The PDK used here is ASAP7 with modified .lib files: the timing, capacitance and power values were changed, while the .lef, .gds and wire RC files are unchanged. All results below are for the modified .lib, and differ from what the original PDK gives.

File: src/rtl/alu_a_operand_stage_pkg.sv
// Shared opcode and reset constants for the ALU operand-A decode/execute stage.
// Also provides the "does this instruction read rs1" predicate used by the stall-refresh path.
package alu_a_operand_stage_pkg;

  localparam logic [6:0] OPC_LUI    = 7'b0110111;
  localparam logic [6:0] OPC_AUIPC  = 7'b0010111;
  localparam logic [6:0] OPC_JAL    = 7'b1101111;
  localparam logic [6:0] OPC_BRANCH = 7'b1100011;

  localparam logic [31:0] DEF_NOP_INST = 32'h0000_0013;
  localparam logic [31:0] DEF_RESET_PC = 32'h0000_2000;

  typedef enum logic [1:0] {
    UPD_RESET,
    UPD_FLUSH,
    UPD_STALL,
    UPD_LOAD
  } upd_e;

  // LUI/AUIPC/JAL carry immediate bits in the rs1 field, so they never read a register.
  function automatic logic reads_rs1(input logic [6:0] opc, input logic [4:0] rs1);
    return (rs1 != 5'd0) && (opc != OPC_LUI) && (opc != OPC_AUIPC) && (opc != OPC_JAL);
  endfunction

endpackage

File: src/rtl/alu_a_operand_stage_rs1_fwd_resolve.sv
// Combinational rs1 resolver: x0 reads as zero, then the nearer forwarding source,
// then the farther one, then the fallback value supplied by the caller.
module rs1_fwd_resolve (
  input  logic [4:0]  i_rs1_idx,
  input  logic [31:0] i_fallback,
  input  logic        i_fwd0_we,
  input  logic [4:0]  i_fwd0_rd,
  input  logic [31:0] i_fwd0_data,
  input  logic        i_fwd1_we,
  input  logic [4:0]  i_fwd1_rd,
  input  logic [31:0] i_fwd1_data,
  output logic [31:0] o_value,
  output logic        o_hit
);

  logic w_hit0;
  logic w_hit1;

  // A source with rd==0 can never match because idx==0 is filtered first.
  assign w_hit0 = i_fwd0_we && (i_fwd0_rd == i_rs1_idx);
  assign w_hit1 = i_fwd1_we && (i_fwd1_rd == i_rs1_idx);

  always_comb begin
    o_value = i_fallback;
    o_hit   = 1'b0;
    if (i_rs1_idx == 5'd0) begin
      o_value = 32'd0;
    end else if (w_hit0) begin
      o_value = i_fwd0_data;
      o_hit   = 1'b1;
    end else if (w_hit1) begin
      o_value = i_fwd1_data;
      o_hit   = 1'b1;
    end
  end

endmodule

File: src/rtl/alu_a_operand_stage.sv
// Decode-to-execute register for ALU operand A with rs1 forwarding, stall, flush,
// and refresh of a stalled instruction's rs1 while later stages keep retiring.
module alu_a_operand_stage
  import alu_a_operand_stage_pkg::*;
#(
  parameter logic [31:0] RESET_PC = DEF_RESET_PC,
  parameter logic [31:0] NOP_INST = DEF_NOP_INST
) (
  input  logic        clk,
  input  logic        rst,
  input  logic        id_valid,
  input  logic [31:0] id_inst,
  input  logic [31:0] id_pc,
  input  logic [31:0] id_rs1_data,
  input  logic        a_sel,
  input  logic        stall,
  input  logic        flush,
  input  logic        fwd0_we,
  input  logic [4:0]  fwd0_rd,
  input  logic [31:0] fwd0_data,
  input  logic        fwd1_we,
  input  logic [4:0]  fwd1_rd,
  input  logic [31:0] fwd1_data,
  output logic        ex_valid,
  output logic [31:0] ex_inst,
  output logic [31:0] ex_pc,
  output logic [31:0] ex_alu_a,
  output logic [31:0] ex_rs1
);

  logic        r_valid;
  logic [31:0] r_inst;
  logic [31:0] r_pc;
  logic [31:0] r_alu_a;
  logic [31:0] r_rs1;
  logic        r_a_sel;

  logic [31:0] w_id_rs1;
  logic        w_id_hit;
  logic [31:0] w_id_alu_a;
  logic [31:0] w_ex_rs1;
  logic        w_ex_hit;
  logic        w_refresh;
  upd_e        w_upd;

  rs1_fwd_resolve u_id_resolve (
    .i_rs1_idx   (id_inst[19:15]),
    .i_fallback  (id_rs1_data),
    .i_fwd0_we   (fwd0_we),
    .i_fwd0_rd   (fwd0_rd),
    .i_fwd0_data (fwd0_data),
    .i_fwd1_we   (fwd1_we),
    .i_fwd1_rd   (fwd1_rd),
    .i_fwd1_data (fwd1_data),
    .o_value     (w_id_rs1),
    .o_hit       (w_id_hit)
  );

  // Falling back to the held value means "no match" leaves ex_rs1 untouched.
  rs1_fwd_resolve u_ex_resolve (
    .i_rs1_idx   (r_inst[19:15]),
    .i_fallback  (r_rs1),
    .i_fwd0_we   (fwd0_we),
    .i_fwd0_rd   (fwd0_rd),
    .i_fwd0_data (fwd0_data),
    .i_fwd1_we   (fwd1_we),
    .i_fwd1_rd   (fwd1_rd),
    .i_fwd1_data (fwd1_data),
    .o_value     (w_ex_rs1),
    .o_hit       (w_ex_hit)
  );

  assign w_refresh = w_ex_hit && reads_rs1(r_inst[6:0], r_inst[19:15]);

  always_comb begin
    w_id_alu_a = w_id_rs1;
    if (id_inst[6:0] == OPC_LUI) begin
      w_id_alu_a = 32'd0;
    end else if (a_sel) begin
      w_id_alu_a = id_pc;
    end
  end

  always_comb begin
    w_upd = UPD_LOAD;
    if (rst) begin
      w_upd = UPD_RESET;
    end else if (flush) begin
      w_upd = UPD_FLUSH;
    end else if (stall) begin
      w_upd = UPD_STALL;
    end
  end

  always_ff @(posedge clk) begin
    case (w_upd)
      UPD_RESET: begin
        r_valid <= 1'b0;
        r_inst  <= NOP_INST;
        r_pc    <= RESET_PC;
        r_alu_a <= 32'd0;
        r_rs1   <= 32'd0;
        r_a_sel <= 1'b0;
      end
      UPD_FLUSH: begin
        r_valid <= 1'b0;
        r_inst  <= NOP_INST;
        r_alu_a <= 32'd0;
        r_rs1   <= 32'd0;
        r_a_sel <= 1'b0;
      end
      UPD_STALL: begin
        if (w_refresh) begin
          r_rs1 <= w_ex_rs1;
          if (!r_a_sel) begin
            r_alu_a <= w_ex_rs1;
          end
        end
      end
      default: begin
        r_valid <= id_valid;
        r_inst  <= id_inst;
        r_pc    <= id_pc;
        r_alu_a <= w_id_alu_a;
        r_rs1   <= w_id_rs1;
        r_a_sel <= a_sel;
      end
    endcase
  end

  assign ex_valid = r_valid;
  assign ex_inst  = r_inst;
  assign ex_pc    = r_pc;
  assign ex_alu_a = r_alu_a;
  assign ex_rs1   = r_rs1;

endmodule

File: config.mk
export PLATFORM = asap7
export DESIGN_NAME = alu_a_operand_stage
export DESIGN_NICKNAME = d
export VERILOG_FILES = /design/src/rtl/alu_a_operand_stage_pkg.sv /design/src/rtl/alu_a_operand_stage_rs1_fwd_resolve.sv /design/src/rtl/alu_a_operand_stage.sv
export SDC_FILE = /design/constraint.sdc
export NUM_CORES = 1
export LEC_CHECK = 0
export BC_NLDM_LIB_FILES = /design/modified/asap7sc7p5t_AO_RVT_FF_nldm_211120.lib /design/modified/asap7sc7p5t_INVBUF_RVT_FF_nldm_220122.lib /design/modified/asap7sc7p5t_OA_RVT_FF_nldm_211120.lib /design/modified/asap7sc7p5t_SIMPLE_RVT_FF_nldm_211120.lib /design/modified/asap7sc7p5t_SEQ_RVT_FF_nldm_220123.lib
export BUFFER_PORTS_ARGS = -buffer_cell BUFx2_ASAP7_75t_R
export CAP_MARGIN = 20
export CORE_MARGIN = 1
export CORE_UTILIZATION = 30
export CORNER = BC
export DETAILED_ROUTE_END_ITERATION = 7
export HOLD_SLACK_MARGIN = 15.0
export PLACE_DENSITY = 0.62
export SLEW_MARGIN = 5
export SYNTH_ARGS = -nofsm -noshare
export SYNTH_HDL_FRONTEND = slang
export SYNTH_SLANG_ARGS = --single-unit
export TNS_END_PERCENT = 100
File: constraint.sdc
# times in ps, capacitances in fF
create_clock -name clk -period 615 [get_ports clk]
set_input_delay 61.5 -clock clk [delete_from_list [all_inputs] [get_ports clk]]
set_output_delay 61.5 -clock clk [all_outputs]
set_load 1 [all_outputs]
File: asap7_excerpts/config.mk
# Some lines of asap7/config.mk
# The design's config.mk overrides what is set with ?=.
export DONT_USE_CELLS          = *x1p*_ASAP7* *xp*_ASAP7*
export DONT_USE_CELLS          += SDF* ICG*
export IO_PLACER_H             ?= M4
export IO_PLACER_V             ?= M5
export MIN_ROUTING_LAYER       ?= M2
export MIN_CLK_ROUTING_LAYER   ?= M4
export MAX_ROUTING_LAYER       ?= M7
File: asap7_excerpts/tech.lef
# Some lines of asap7/lef/asap7_tech_1x_201209.lef
LAYER M1
  TYPE ROUTING ;
  DIRECTION VERTICAL ;
  PITCH 0.036 ;
  WIDTH 0.018 ;
END M1
LAYER M2
  TYPE ROUTING ;
  DIRECTION HORIZONTAL ;
  WIDTH 0.018 ;
  PITCH 0.045 0.036 ;
END M2
LAYER M3
  TYPE ROUTING ;
  DIRECTION VERTICAL ;
  PITCH 0.036 ;
  WIDTH 0.018 ;
END M3
LAYER M4
  TYPE ROUTING ;
  DIRECTION HORIZONTAL ;
  PITCH 0.048 ;
  WIDTH 0.024 ;
END M4
LAYER M5
  TYPE ROUTING ;
  DIRECTION VERTICAL ;
  PITCH 0.048 ;
  WIDTH 0.024 ;
END M5
LAYER M6
  TYPE ROUTING ;
  DIRECTION HORIZONTAL ;
  PITCH 0.064 ;
  WIDTH 0.032 ;
END M6
LAYER M7
  TYPE ROUTING ;
  DIRECTION VERTICAL ;
  PITCH 0.064 ;
  WIDTH 0.032 ;
  TYPE ROUTING ;
  DIRECTION VERTICAL ;
END M7
# Some lines of asap7/lef/asap7sc7p5t_28_R_1x_220121a.lef
SITE asap7sc7p5t
  CLASS CORE ;
  SIZE 0.054 BY 0.270 ;
END asap7sc7p5t
File: asap7_excerpts/setRC.tcl
# Some lines of asap7/setRC.tcl
# kohm/um and fF/um, for estimates until the routed wires are extracted.
set_layer_rc -layer M2 -resistance 4.62311E-02 -capacitance 1.84542E-01
set_layer_rc -layer M3 -resistance 3.63251E-02 -capacitance 1.53955E-01
set_layer_rc -layer M4 -resistance 2.03083E-02 -capacitance 1.89434E-01
set_layer_rc -layer M5 -resistance 1.93005E-02 -capacitance 1.71593E-01
set_layer_rc -layer M6 -resistance 1.18619E-02 -capacitance 1.76146E-01
set_layer_rc -layer M7 -resistance 1.25311E-02 -capacitance 1.47030E-01
set_wire_rc -signal -resistance 3.23151E-02 -capacitance 1.73323E-01
set_wire_rc -clock -resistance 5.13971E-02 -capacitance 1.44549E-01
File: asap7_excerpts/modified/cells.lib
/* modified .lib: these are not the original PDK's values */
/* An excerpt, not the whole library; the values are the modified ones that the flow read. Cells:
   for some kinds of gate, the type with the most total area after synthesis of the first run. It
   also covers part of the worst setup path after synthesis of the first run. Some of that path's
   arcs have their delay table, with only the index points near the path's slews and loads. Where
   several tables fit an arc's edges, the slowest sets its delay; tables that set no delay on this
   path are left out. The other tables are samples, cut to their first index points. Units and
   nominal conditions, the same in each file, are given once. Everything else is left out. */
/* /design/modified/asap7sc7p5t_AO_RVT_FF_nldm_211120.lib (modified) */
library (asap7sc7p5t_AO_RVT_FF_nldm_211120) {
  delay_model : table_lookup;
  capacitive_load_unit (1,ff);
  leakage_power_unit : "1pW";
  time_unit : "1ps";
  voltage_unit : "1V";
  nom_voltage : 0.77;
  lu_table_template (delay_template_7x7_x1) {
    variable_1 : input_net_transition;
    variable_2 : total_output_net_capacitance;
  }
  power_lut_template (power_template_7x7_x1) {
    variable_1 : input_transition_time;
    variable_2 : total_output_net_capacitance;
  }
  cell (AO22x1_ASAP7_75t_R) {
    area : 0.13122;
    leakage_power () {
      value : 35.9388;
    }
    pin (Y) {
      direction : output;
      function : "(A1 * A2) + (B1 * B2)";
      max_capacitance : 46.08;
      timing () {
        related_pin : "A1";
        timing_sense : positive_unate;
        timing_type : combinational;
        cell_rise (delay_template_7x7_x1) {
          index_1 ("5, 10, 20");
          index_2 ("0.72, 1.44");
          values ( \
            "17.0516, 19.7783", \
            "18.1081, 20.8313", \
            "20.1044, 22.8404" \
          );
        }
      }
      internal_power () {
        related_pin : "B2";
        when : "(!A1 * !A2 * B1)";
        rise_power (power_template_7x7_x1) {
          index_1 ("5, 10, 20");
          index_2 ("0.72, 1.44, 2.88");
          values ( \
            "0.0641488, 0.0667718, 0.0696177", \
            "0.0619723, 0.0644423, 0.0673226", \
            "0.0600441, 0.0616959, 0.0640381" \
          );
        }
      }
    }
    pin (A1) {
      direction : input;
      capacitance : 0.469087;
    }
    pin (A2) {
      direction : input;
      capacitance : 0.509735;
    }
    pin (B1) {
      direction : input;
      capacitance : 0.496619;
    }
    pin (B2) {
      direction : input;
      capacitance : 0.526726;
    }
  }
}
/* /design/modified/asap7sc7p5t_INVBUF_RVT_FF_nldm_220122.lib (modified) */
library (asap7sc7p5t_INVBUF_RVT_FF_nldm_211120) {
  lu_table_template (delay_template_7x7_x1) {
    variable_1 : input_net_transition;
    variable_2 : total_output_net_capacitance;
  }
  cell (BUFx2_ASAP7_75t_R) {
    area : 0.0729;
    leakage_power () {
      value : 45.2289;
    }
    pin (Y) {
      direction : output;
      function : "A";
      max_capacitance : 92.16;
    }
    pin (A) {
      direction : input;
      capacitance : 0.594353;
    }
  }
  cell (BUFx6f_ASAP7_75t_R) {
    area : 0.1458;
    pin (Y) {
      direction : output;
      function : "A";
      max_capacitance : 184.32;
      timing () {
        related_pin : "A";
        timing_sense : positive_unate;
        timing_type : combinational;
        cell_fall (delay_template_7x7_x1) {
          index_1 ("20, 40");
          index_2 ("5.76, 11.52");
          values ( \
            "26.9462, 30.9846", \
            "33.6591, 37.8847" \
          );
        }
      }
    }
    pin (A) {
      direction : input;
      capacitance : 1.37315;
    }
  }
  cell (INVx1_ASAP7_75t_R) {
    area : 0.04374;
    leakage_power () {
      value : 17.2866;
    }
    pin (Y) {
      direction : output;
      function : "!A";
      max_capacitance : 46.08;
      timing () {
        related_pin : "A";
        timing_sense : negative_unate;
        timing_type : combinational;
        cell_rise (delay_template_7x7_x1) {
          index_1 ("5, 10, 20");
          index_2 ("0.72, 1.44, 2.88");
          values ( \
            "6.8984, 9.52142, 14.6577", \
            "8.86151, 11.755, 16.8682", \
            "11.6397, 15.4832, 21.5396" \
          );
        }
      }
    }
    pin (A) {
      direction : input;
      capacitance : 1.04609;
    }
  }
}
/* /design/modified/asap7sc7p5t_OA_RVT_FF_nldm_211120.lib (modified) */
library (asap7sc7p5t_OA_RVT_FF_nldm_211120) {
  lu_table_template (delay_template_7x7_x1) {
    variable_1 : input_net_transition;
    variable_2 : total_output_net_capacitance;
  }
  power_lut_template (power_template_7x7_x1) {
    variable_1 : input_transition_time;
    variable_2 : total_output_net_capacitance;
  }
  cell (OA211x2_ASAP7_75t_R) {
    area : 0.11664;
    leakage_power () {
      value : 57.1324;
    }
    pin (Y) {
      direction : output;
      function : "(A1 * B * C) + (A2 * B * C)";
      max_capacitance : 92.16;
      timing () {
        related_pin : "B";
        timing_sense : positive_unate;
        timing_type : combinational;
        when : "(A1 * A2 * C)";
        cell_fall (delay_template_7x7_x1) {
          index_1 ("10, 20");
          index_2 ("1.44, 2.88");
          values ( \
            "38.5594, 42.6427", \
            "43.0007, 47.0899" \
          );
        }
      }
      internal_power () {
        related_pin : "C";
        when : "(!A1 * A2 * B)";
        rise_power (power_template_7x7_x1) {
          index_1 ("5, 10, 20");
          index_2 ("1.44, 2.88");
          values ( \
            "0.154797, 0.158844", \
            "0.153362, 0.157272", \
            "0.15158, 0.154883" \
          );
        }
      }
    }
    pin (A1) {
      direction : input;
      capacitance : 0.660223;
    }
    pin (A2) {
      direction : input;
      capacitance : 0.695911;
    }
    pin (B) {
      direction : input;
      capacitance : 0.533161;
    }
    pin (C) {
      direction : input;
      capacitance : 0.545658;
    }
  }
}
/* /design/modified/asap7sc7p5t_SIMPLE_RVT_FF_nldm_211120.lib (modified) */
library (asap7sc7p5t_SIMPLE_RVT_FF_nldm_250407) {
  lu_table_template (delay_template_7x7) {
    variable_1 : input_net_transition;
    variable_2 : total_output_net_capacitance;
  }
  cell (AND3x1_ASAP7_75t_R) {
    area : 0.08748;
    cell_leakage_power : 43.2031;
    leakage_power () {
      value : 43.2031;
    }
    pin (Y) {
      direction : output;
      function : "(A * B * C)";
      max_capacitance : 46.08;
      timing () {
        related_pin : "A";
        timing_sense : positive_unate;
        timing_type : combinational;
        cell_rise (delay_template_7x7) {
          index_1 ("5, 10");
          index_2 ("0.72, 1.44");
          values ( \
            "25.655, 29.8246", \
            "27.7003, 31.8467" \
          );
        }
      }
    }
    pin (A) {
      direction : input;
      capacitance : 0.738254;
    }
    pin (B) {
      direction : input;
      capacitance : 0.692065;
    }
    pin (C) {
      direction : input;
      capacitance : 0.729321;
    }
  }
  cell (NAND2x1_ASAP7_75t_R) {
    area : 0.08748;
    cell_leakage_power : 47.4648;
    leakage_power () {
      value : 47.4648;
    }
    pin (Y) {
      direction : output;
      function : "(!A) + (!B)";
      max_capacitance : 46.08;
      timing () {
        related_pin : "A";
        timing_sense : negative_unate;
        timing_type : combinational;
        cell_rise (delay_template_7x7) {
          index_1 ("5, 10, 20");
          index_2 ("0.72, 1.44, 2.88");
          values ( \
            "7.59984, 9.56206, 13.3763", \
            "9.2061, 11.18, 15.0203", \
            "12.0484, 14.3971, 18.3887" \
          );
        }
      }
    }
    pin (A) {
      direction : input;
      capacitance : 1.14372;
    }
    pin (B) {
      direction : input;
      capacitance : 1.14538;
    }
  }
  cell (NOR3x1_ASAP7_75t_R) {
    area : 0.16038;
    cell_leakage_power : 42.6683;
    leakage_power () {
      value : 42.6683;
    }
    pin (Y) {
      direction : output;
      function : "(!A * !B * !C)";
      max_capacitance : 46.08;
      timing () {
        related_pin : "A";
        timing_sense : negative_unate;
        timing_type : combinational;
        cell_rise (delay_template_7x7) {
          index_1 ("5, 10");
          index_2 ("0.72, 1.44, 2.88");
          values ( \
            "5.89419, 7.70767, 11.194", \
            "7.09129, 8.92907, 12.4252" \
          );
        }
      }
    }
    pin (A) {
      direction : input;
      capacitance : 1.44958;
    }
    pin (B) {
      direction : input;
      capacitance : 1.41045;
    }
    pin (C) {
      direction : input;
      capacitance : 1.37077;
    }
  }
  cell (OR2x2_ASAP7_75t_R) {
    area : 0.08748;
    cell_leakage_power : 68.3514;
    leakage_power () {
      value : 68.3514;
    }
    pin (Y) {
      direction : output;
      function : "(A) + (B)";
      max_capacitance : 92.16;
      timing () {
        related_pin : "B";
        timing_sense : positive_unate;
        timing_type : combinational;
        cell_fall (delay_template_7x7) {
          index_1 ("10, 20");
          index_2 ("1.44, 2.88, 5.76");
          values ( \
            "26.5735, 30.251, 36.4004", \
            "31.1174, 34.7742, 40.9377" \
          );
        }
      }
    }
    pin (A) {
      direction : input;
      capacitance : 0.654496;
    }
    pin (B) {
      direction : input;
      capacitance : 0.652128;
    }
  }
  cell (OR3x1_ASAP7_75t_R) {
    area : 0.08748;
    pin (Y) {
      direction : output;
      function : "(A) + (B) + (C)";
      max_capacitance : 46.08;
      timing () {
        related_pin : "B";
        timing_sense : positive_unate;
        timing_type : combinational;
        cell_fall (delay_template_7x7) {
          index_1 ("10, 20");
          index_2 ("0.72, 1.44");
          values ( \
            "30.4122, 34.2489", \
            "33.7122, 37.5457" \
          );
        }
      }
    }
    pin (A) {
      direction : input;
      capacitance : 0.745212;
    }
    pin (B) {
      direction : input;
      capacitance : 0.699033;
    }
    pin (C) {
      direction : input;
      capacitance : 0.736746;
    }
  }
  cell (XNOR2x2_ASAP7_75t_R) {
    area : 0.16038;
    cell_leakage_power : 132.754;
    leakage_power () {
      value : 132.754;
    }
    pin (Y) {
      direction : output;
      function : "(A * B) + (!A * !B)";
      max_capacitance : 92.16;
      timing () {
        related_pin : "B";
        timing_sense : negative_unate;
        timing_type : combinational;
        when : "!A";
        cell_fall (delay_template_7x7) {
          index_1 ("5, 10, 20");
          index_2 ("1.44, 2.88, 5.76");
          values ( \
            "33.4016, 36.9304, 42.7118", \
            "35.0337, 38.5556, 44.3361", \
            "37.6317, 41.1554, 46.949" \
          );
        }
      }
    }
    pin (A) {
      direction : input;
      capacitance : 1.2554;
    }
    pin (B) {
      direction : input;
      capacitance : 1.17663;
    }
  }
}
/* /design/modified/asap7sc7p5t_SEQ_RVT_FF_nldm_220123.lib (modified) */
library (asap7sc7p5t_SEQ_RVT_FF_nldm_220123) {
  lu_table_template (delay_template_7x7) {
    variable_1 : input_net_transition;
    variable_2 : total_output_net_capacitance;
  }
  power_lut_template (passive_power_template_7x1) {
    variable_1 : input_transition_time;
  }
  cell (DFFHQNx1_ASAP7_75t_R) {
    area : 0.2916;
    leakage_power () {
      value : 119.051;
    }
    pin (QN) {
      direction : output;
      function : "IQN";
      max_capacitance : 46.08;
      timing () {
        related_pin : "CLK";
        timing_sense : non_unate;
        timing_type : rising_edge;
        cell_rise (delay_template_7x7) {
          index_1 ("5, 10");
          index_2 ("0.72, 1.44, 2.88");
          values ( \
            "31.7296, 34.861, 39.9809", \
            "33.2081, 36.3021, 41.4279" \
          );
        }
      }
    }
    pin (CLK) {
      direction : input;
      capacitance : 0.647292;
      internal_power () {
        when : "(!D * !QN)";
        fall_power (passive_power_template_7x1) {
          index_1 ("5, 10");
          values ( \
            "0.47446, 0.47063" \
          );
        }
      }
    }
    pin (D) {
      direction : input;
      capacitance : 0.770474;
    }
    ff (IQN,IQNN) {
      clocked_on : "CLK";
      next_state : "!D";
    }
  }
}
# results with the modified .lib
# Word level (Yosys, flattened, before mapping)
# Cells that the tools add are included.
# W data, S select, Z words.
[totals]
input_bits = 178
wordCells = 56
reg_bits = 130
[classes]
reduce_logical = 15
mux = 23
eq_ne = 12
[ops]
columns = ["op", "n"]
rows = [
  ["$mux W32", 11],
  ["$pmux W32 S2", 4],
  ["$eq A5 B5 Y1", 4],
  ["$logic_not A5 Y1", 2],
  ["$logic_and A1 B1 Y1", 8],
  ["$eq A7 B6 Y1 const B", 1],
  ["$ne A7 B5 Y1 const B", 1],
  ["$ne A7 B6 Y1 const B", 1],
  ["$ne A7 B7 Y1 const B", 1],
  ["$reduce_bool A5 Y1", 1],
  ["$mux W1", 4],
  ["$mux W2", 2],
  ["$ne A2 B2 Y1 const B", 2],
  ["$pmux W1 S2", 2],
  ["$reduce_or A2 Y1", 2],
  ["$eq A2 B1 Y1 const B", 1],
  ["$eq A2 B2 Y1 const B", 1],
  ["$logic_not A2 Y1", 1],
  ["$reduce_and A2 Y1", 1],
]

# Longest topological paths before layout
# Gate-level depths: netlist of the first run.
[depth]
depth_word = 8
depth_mapped = 10
depth_no_buf = 6

# By module
# From an unflattened synthesis of the first run, not the netlist that was laid out.
[unflattened]
hier_cells = 933
area_unflattened_um2 = 118.594
[modules_own_cells]
columns = ["mod", "cells_per_inst", "area_each_um2", "seq_area_each_um2", "instances"]
rows = [
  ["alu_a_operand_stage", 653, 86.868, 37.908, 1],
  ["rs1_fwd_resolve", 140, 15.863, 0.000, 2],
]

# Least setup slack after synthesis of the first run
# No wires, ideal clock.
[synth_timing]
path_kind = "input to register"
startpoint = "input port fwd0_rd[3]"
endpoint = "register r_alu_a[22] (netlist: ex_alu_a[22])"
required_time_ps = 604.7
cell_stages = 7
path_slack_ps = 283.1
setup_ps = 10.3
arrival_time_ps = 321.6
path_cell_list = "XNOR2x2 > OR5x2 > BUFx6f > OR3x1 > OA211x2 > OR2x2 > OA22x2"
[synth_between]
elab_chain_len = 7
elab_cells_between_ends = 18
cone_classes = "eq/ne (3); mux (11); reduce/logical (4)"
[synth_rtl]
columns = ["element", "line", "source"]
rows = [
  ["start: declaration", "alu_a_operand_stage.sv:19", "input logic [4:0] fwd0_rd,"],
  ["$eq A5 B5 Y1", "alu_a_operand_stage_rs1_fwd_resolve.sv:20", "assign w_hit0 = i_fwd0_we && (i_fwd0_rd == i_rs1_idx);"],
  ["$logic_and A1 B1 Y1", "alu_a_operand_stage_rs1_fwd_resolve.sv:20", ""],
  ["$mux W32 or $mux W1 (tied branches)", "alu_a_operand_stage_rs1_fwd_resolve.sv:28", "end else if (w_hit0) begin"],
  ["$mux W32 or $mux W1 (tied branches)", "alu_a_operand_stage_rs1_fwd_resolve.sv:26", "if (i_rs1_idx == 5'd0) begin"],
  ["$mux W32 (tied with other cells)", "alu_a_operand_stage.sv:79", "end else if (a_sel) begin"],
  ["$mux W32 (tied with other cells)", "alu_a_operand_stage.sv:77", "if (id_inst[6:0] == OPC_LUI) begin"],
  ["$pmux W32 S2 or $reduce_and A2 Y1 (tied branches)", "n/a", ""],
  ["end signal: assignment", "alu_a_operand_stage.sv:116", "r_alu_a <= w_ex_rs1;"],
  ["end signal: assignment", "alu_a_operand_stage.sv:124", "r_alu_a <= w_id_alu_a;"],
  ["end: declaration", "alu_a_operand_stage.sv:34", "logic [31:0] r_alu_a;"],
]
# Several ways; a longest one is shown, not always the timed one. The select of a mux whose other input is x is not followed.
# A chain may end at the register's enable or synchronous reset.

# Worst setup path after layout of the first run
[layout_timing]
startpoint = "register r_inst[15] (netlist: ex_inst[15])"
endpoint = "register r_alu_a[26] (netlist: ex_alu_a[26])"
[layout_between]
elab_chain_len = 8
elab_cells_between_ends = 21
cone_classes = "eq/ne (3); mux (9); reduce/logical (9)"
[layout_rtl]
columns = ["element", "line", "source"]
rows = [
  ["start: declaration", "alu_a_operand_stage.sv:32", "logic [31:0] r_inst;"],
  ["start signal: assignment", "alu_a_operand_stage.sv:122", "r_inst <= id_inst;"],
  ["$eq A5 B5 Y1", "alu_a_operand_stage_rs1_fwd_resolve.sv:21", "assign w_hit1 = i_fwd1_we && (i_fwd1_rd == i_rs1_idx);"],
  ["$logic_and A1 B1 Y1", "alu_a_operand_stage_rs1_fwd_resolve.sv:21", ""],
  ["$mux W32 or $mux W1 (tied branches)", "alu_a_operand_stage_rs1_fwd_resolve.sv:31", "end else if (w_hit1) begin"],
  ["$mux W32 or $mux W1 (tied branches)", "alu_a_operand_stage_rs1_fwd_resolve.sv:28", ""],
  ["$mux W32 or $mux W1 (tied branches)", "alu_a_operand_stage_rs1_fwd_resolve.sv:26", ""],
  ["$mux W32 or $logic_and A1 B1 Y1 (tied branches)", "alu_a_operand_stage.sv:115, alu_a_operand_stage.sv:73", ""],
  ["$mux W32 or $ne A2 B2 Y1 (tied branches)", "n/a", ""],
  ["$pmux W32 S2 or $reduce_and A2 Y1 (tied branches)", "n/a", ""],
]
# Several ways; a longest one is shown, not always the timed one. The select of a mux whose other input is x is not followed.

# Cells and area after synthesis of the first run, for the excerpt's cell types
[synth_cells_by_type]
columns = ["cell_type", "n", "area_um2"]
rows = [
  ["DFFHQNx1", 130, 37.908],
  ["AO22x1", 79, 10.366],
  ["OA211x2", 65, 7.582],
  ["INVx1", 143, 6.255],
  ["BUFx2", 69, 5.030],
  ["OR2x2", 49, 4.287],
  ["NAND2x1", 36, 3.149],
  ["OR3x1", 36, 3.149],
  ["AND3x1", 33, 2.887],
  ["BUFx6f", 10, 1.458],
  ["XNOR2x2", 8, 1.283],
  ["NOR3x1", 1, 0.160],
  ["types not in the excerpt (25)", 262, 33.869],
  ["all cells", 921, 117.384],
]

# Cell delays on the worst setup path before layout of the first run
# No wires, ideal clock.
[synth_launch]
path_kind = "input to register"
port_arrival_ps = 61.5
[synth_arcs]
columns = ["cell_type", "pins", "edge_in_out", "in_slew_ps", "fanout", "load_fF", "arc_delay_ps"]
rows = [
  ["XNOR2x2", "B -> Y", "rise -> fall", 0.0, 1, 0.59, 29.7],
  ["OR5x2", "C -> Y", "fall -> fall", 9.5, 5, 5.51, 70.0],
  ["BUFx6f", "A -> Y", "fall -> fall", 37.5, 10, 6.99, 33.7],
  ["OR3x1", "B -> Y", "fall -> fall", 15.5, 1, 0.52, 31.2],
  ["OA211x2", "B -> Y", "fall -> fall", 11.5, 2, 1.85, 40.4],
  ["OR2x2", "B -> Y", "fall -> fall", 17.5, 1, 0.75, 28.2],
  ["OA22x2", "B2 -> Y", "fall -> fall", 9.8, 1, 0.77, 27.0],
]
[synth_path_end]
arrival_time_ps = 321.6
required_time_ps = 604.7
path_slack_ps = 283.1

# results with the modified .lib
==> metrics.txt, run 1 <==
unrepaired setup endpoints after global routing=no; final setup vio count=0; CP endpoint kind=register; wire length per cell=2.90 um; Skew-Pair Late Insertion Delay=103 ps; Vias/cell=7.67; top-count cell post-synth=INVx1; Slew Limit Fails=0; Die Span Y=21.8 um; Die W=21.8 um; Tot Pwr=732 uW; ys async rst share=0%; gpl congestion=0.561; Worst Path Buf+Inv=1; Peak VDD IR=2.09 mV; arrival time of the worst setup path=546 ps; list of most frequent post-synthesis cells=INVx1, DFFHQNx1, AO22x1; DRT antenna net count=0; Root Driver=BUFx4; drt total wl=4350 um; fin util=40.7%; clock sinks=130; global-route wire length before repair=6300 um; Finished Layout Cells=1500; Worst Path Required=713 ps; # placed instances=1293; Starting Density=30.6%; post-CTS setup buffer count=0; Worst Path Max Fanout=37; total power density per cell area=4690 mW/mm^2; H-tree lvl count=4; cell taking the most area after synthesis=DFFHQNx1; Fillers=1816; final hold vios=0; Tcrit/Tclk final=72.8%; area grow syn2layout=32.9%; DRC Markers=0; IO buf count=306; syn_area_per_cell=0.127 sq um; crit-path cells=OA222x2, BUFx3, AO32x1, OA211x2, OR2x2, OA22x2; IO Pins=307; Bufs on Longest Clock Path=2; die area=474 sq um; overall routing resource usage=10.9%; Worst slew margin=14.9%; crit path time final=448 ps; ys flop type=DFFHQNx1; CTS tree=built; class of the most critical setup path=register to register; placed inst area=138 sq um; status=complete, no violations; vias in the first global route=10.6k; cell area after layout=156 sq um; Worst Setup Slack, final=167 ps; Total Neg Setup Slack=0 ps; worst min-delay path category=input pin to register; dpl hpwl=2800 um; CTS buffer count=17; DR vias=11.5k; synthesized cell area=117 sq um; Setup Skew=6.47 ps; leak pwr=59.0 nW; Clk pin slew, worst setup/hold paths=21 ps; Core ar.=383 sq um; worst slew pin tran=272 ps; top cell type's share of synthesized area=32.3%; Std-Cell Rows=72; ranking of synthesized cells by area=DFFHQNx1, AO22x1, OA211x2; worst slack, placed=169 ps; FMAX=2230 MHz; DRT iter0 DRCs=164; Post-Syn Instances=921; crit path launch type=register; Synth cell types=37; syn_nets=1099; largest net degree at the start of global routing=84; hold slack=20.6 ps; 1st-pass router iterations=4; nets@finish=1521; number of max-cap violations=0; total grt overflow=0; share of cells above drive strength 1=55.4%; CP max stage cell=OA222x2; antenna fix cells=0; sequential area share after synthesis=32.3%; FF+latch count, synth=130; Top delay family on crit path=compound AO/OA/AOI/OAI gates; Worst path max stage delay=93 ps; Ys Warns=1
[registers in the layout (all words and copies together) (netlist names)]
register and cells:
ex_rs1 32, r_a_sel 1, ex_valid 1, ex_pc 32
ex_alu_a 32, ex_inst 32
[cell families (layout without fill, tap and decap cells)]
kind of cell / Yosys count / after routing / synth area share (%)
XOR/XNOR: 16 / 16 / 2.22
AO/OA/AOI/OAI: 369 / 369 / 40.4
buffers and inverters: 234 / 669 / 11.8
AND/OR/NAND/NOR: 172 / 172 / 13.2
flip-flops: 130 / 130 / 32.3
[tightest hold or removal path: cells and delay by family]
family	cells	cell delay (ps)
buf+inv	3	57
compound gates	1	17
[power by group]
part / internal, mW / total (mW) / leakage (nW) / switching, mW
combinational: 0.0658 / 0.166 / 39.9 / 0.100
clock: 0.145 / 0.330 / 2.55 / 0.184
sequential: 0.221 / 0.235 / 16.6 / 0.0150
[placed cells by master, fill, tap and decap left out, drive strengths merged, types with 3 or more instances in the layout]
cell type and n:
XOR2 6, NAND2 36, AND2 4, OA22 32, AO22 79, OA31 19, INV 155, XNOR2 10
AND3 33, OA21 35, AO21 16, AOI22 6, OR2 49, AOI21 35, OA211 65, BUF 514
AO32 47, DFFHQN 130, AO221 31, AND4 4, OR3 36, OR5 3
[path summary, 6_finish.rpt]
path / startpoint / slack, ps / end / cells after the start
worst max-delay path: ex_inst[15]$_SDFFCE_PP0N_ / 167 / ex_alu_a[26]$_DFFE_PP_ / 6
worst min register to register: ex_pc[13]$_SDFFCE_PP1N_ / 39 / ex_pc[13]$_SDFFCE_PP1N_ / 1
worst min-delay path: id_pc[16] / 21 / ex_pc[16]$_SDFFCE_PP0N_ / 4
worst max register to register: ex_inst[15]$_SDFFCE_PP0N_ / 167 / ex_alu_a[26]$_DFFE_PP_ / 6
[routing by layer]
| layer | share of wire, % | GRT usage, % | routed length, um | up-vias |
|---|---|---|---|---|
| M7 | 0 | 0 | 0 | - |
| M6 | 0.14 | 0 | 6 | 0 |
| M5 | 4.4 | 3.83 | 193 | 5 |
| M4 | 13 | 5.33 | 571 | 197 |
| M3 | 45 | 20.4 | 1940 | 1010 |
| M2 | 38 | 24.0 | 1640 | 6087 |
| M1 | - | - | - | 4208 |
[timing repair]
item | CTS | global route
resized for setup | 0 | 0
hold buffers | 168 | 7
hold endpoints to repair | 98 | 7
endpoints found under the setup margin | 0 | 0
[layout make-up]
cell class / count / area [sq um] / area share, %
timing repair buffer: 494 / 36.5 / 23.4
tap: 144 / 4.20 / 2.69
clock buffer: 20 / 4.33 / 2.78
sequential: 130 / 37.9 / 24.3
multi-input combinational: 557 / 65.8 / 42.2
inverter: 143 / 6.25 / 4.01
clock inverter: 12 / 0.977 / 0.626
No activity file was read; power rests on OpenSTA's default activity.
==> inputs of run 2 (changes only) <==
- clock period: 615 -> 458 ps (I/O delays scaled with it)
# results with the modified .lib
==> run 2 against run 1 <==
- worst hold slack lost 1.0 ps
- critical path depth is the same
- power grew 32%
- worst setup slack lost 99 ps
- die area is the same
- final cell count grew 8.2%
- largest cell class unchanged
- largest power group unchanged
==> metrics.txt, run 2 (same netlist as run 1, synthesis figures left out) <==
status=complete, no violations (unchanged); IO Pins=307 (unchanged); clock sinks=130 (unchanged); overall routing resource usage=11.1% (was 10.9%); antenna fix cells=0 (unchanged); Bufs on Longest Clock Path=2 (unchanged); DRT antenna net count=0 (unchanged); Core ar.=383 sq um (unchanged); die area=474 sq um (unchanged); total power density per cell area=5860 mW/mm^2 (was 4690 mW/mm^2); CTS buffer count=17 (unchanged); Fillers=1875 (was 1816); crit path launch type=register (unchanged); DR vias=12.1k (was 11.5k); Setup Skew=6.42 ps (was 6.47 ps); worst min-delay path category=input pin to register (unchanged); Tot Pwr=966 uW (was 732 uW); final setup vio count=0 (unchanged); H-tree lvl count=4 (unchanged); Skew-Pair Late Insertion Delay=102 ps (was 103 ps); Reg area=37.9 sq um (unchanged); vias in the first global route=11.3k (was 10.6k); IO buf count=306 (unchanged); area of the multi-input gates=65.8 sq um (unchanged); CP endpoint kind=register (unchanged); nets@finish=1644 (was 1521); CTS tree=built (unchanged); Worst slew margin=39.8% (was 14.9%); largest net degree at the start of global routing=84 (unchanged); final hold vios=0 (unchanged); DRT iter0 DRCs=309 (was 164); global-route wire length before repair=6500 um (was 6300 um); wire length per cell=2.77 um (was 2.90 um); worst slew pin tran=193 ps (was 272 ps); Die Span Y=21.8 um (unchanged); Vias/cell=7.45 (was 7.67); commonest non-fill, non-tap cells in the layout=BUFx2, INVx1, DFFHQNx1 (unchanged); Root Driver=BUFx4 (unchanged); placed inst area=139 sq um (was 138 sq um); gpl congestion=0.553 (was 0.561); arrival time of the worst setup path=487 ps (was 546 ps); Clk pin slew, worst setup/hold paths=22 ps (was 21 ps); DRC Markers=0 (unchanged); crit path time final=389 ps (was 448 ps); Std-Cell Rows=72 (unchanged); commonest non-fill, non-tap cell in the layout=BUFx2 (unchanged); Worst Path Max Fanout=32 (was 37); Tcrit/Tclk final=85.0% (was 72.8%); area grow syn2layout=40.4% (was 32.9%); cell area after layout=165 sq um (was 156 sq um); Starting Density=30.6% (unchanged); dpl hpwl=2810 um (was 2800 um); Total Neg Setup Slack=0 ps (unchanged); total grt overflow=0 (unchanged); cts repair resizes=0 (unchanged); Worst Path Required=556 ps (was 713 ps); FMAX=2570 MHz (was 2230 MHz); drt total wl=4500 um (was 4350 um); Peak VDD IR=2.49 mV (was 2.09 mV); Die W=21.8 um (unchanged); 1st-pass router iterations=4 (unchanged); share of cells above drive strength 1=59.1% (was 55.4%); number of max-cap violations=0 (unchanged); Slew Limit Fails=0 (unchanged); leak pwr=62.4 nW (was 59.0 nW); class of the most critical setup path=register to register (unchanged); unrepaired setup endpoints after global routing=no (unchanged)
## run 2: cell count changes in the layout (fill, tap and decap cells not counted), sizes merged
| cell | before | now |
|---|---|---|
| BUF | 514 | 637 |
## run 2: metal layers
layer	up-vias	wire (um)	global-route usage, %
M7	-	0	0
M6	0	0	0
M5	0	211	3.99
M4	226	605	5.15
M3	1037	2050	21.4
M2	6372	1630	24.0
M1	4455	-	-
## run 2: report_power, final
part | switching (mW) | leakage [nW] | internal, mW
clock | 0.234 | 2.26 | 0.176
combinational | 0.141 | 43.6 | 0.0985
sequential | 0.0201 | 16.6 | 0.296
## run 2: layout make-up
cell class	count	share of cell area, %
Clock buffer	20	2.39
Clock inverter	12	0.531
Inverter	143	3.80
Multi-Input combinational cell	557	39.9
Sequential cell	130	23.0
Tap cell	144	2.55
Timing Repair Buffer	617	27.8
## run 2: per-stage QoR
step | hold slack (ps) | cells | setup WS [ps] | util, %
global route | 15.1 | 1623 | 59.0 | 43.0
detailed placement | 38.4 | 1299 | 63.4 | 36.2
CTS | 4.10 | 1598 | 73.1 | 42.5
finish | 19.6 | 1623 | 68.6 | 43.0
floorplan | 37.1 | 921 | 133 | -
global placement | 38.4 | 1299 | 65.8 | 36.2
## run 2: critical path, stage by stage, from the launching register on
cell and delay (ps):
DFFHQNx1 60, AND5x1 69, INVx1 13, AND2x2 81, OA211x2 94, OR2x2 30, OA22x2 30
## run 2: repair_timing
item	in CTS	in global routing
hold buffers	267	25
setup buffers	0	0
hold endpoints to repair	130	26
## run 2: final timing paths
path | startpoint | endpoint | slack (ps) | depth (start not counted)
max | ex_inst[17]$_SDFFCE_PP0N_ | ex_alu_a[11]$_DFFE_PP_ | 69 | 6
min | fwd0_data[25] | ex_rs1[25]$_DFFE_PP_ | 20 | 4
min reg2reg | ex_pc[13]$_SDFFCE_PP1N_ | ex_pc[13]$_SDFFCE_PP1N_ | 39 | 1
max reg2reg | ex_inst[17]$_SDFFCE_PP0N_ | ex_alu_a[11]$_DFFE_PP_ | 69 | 6
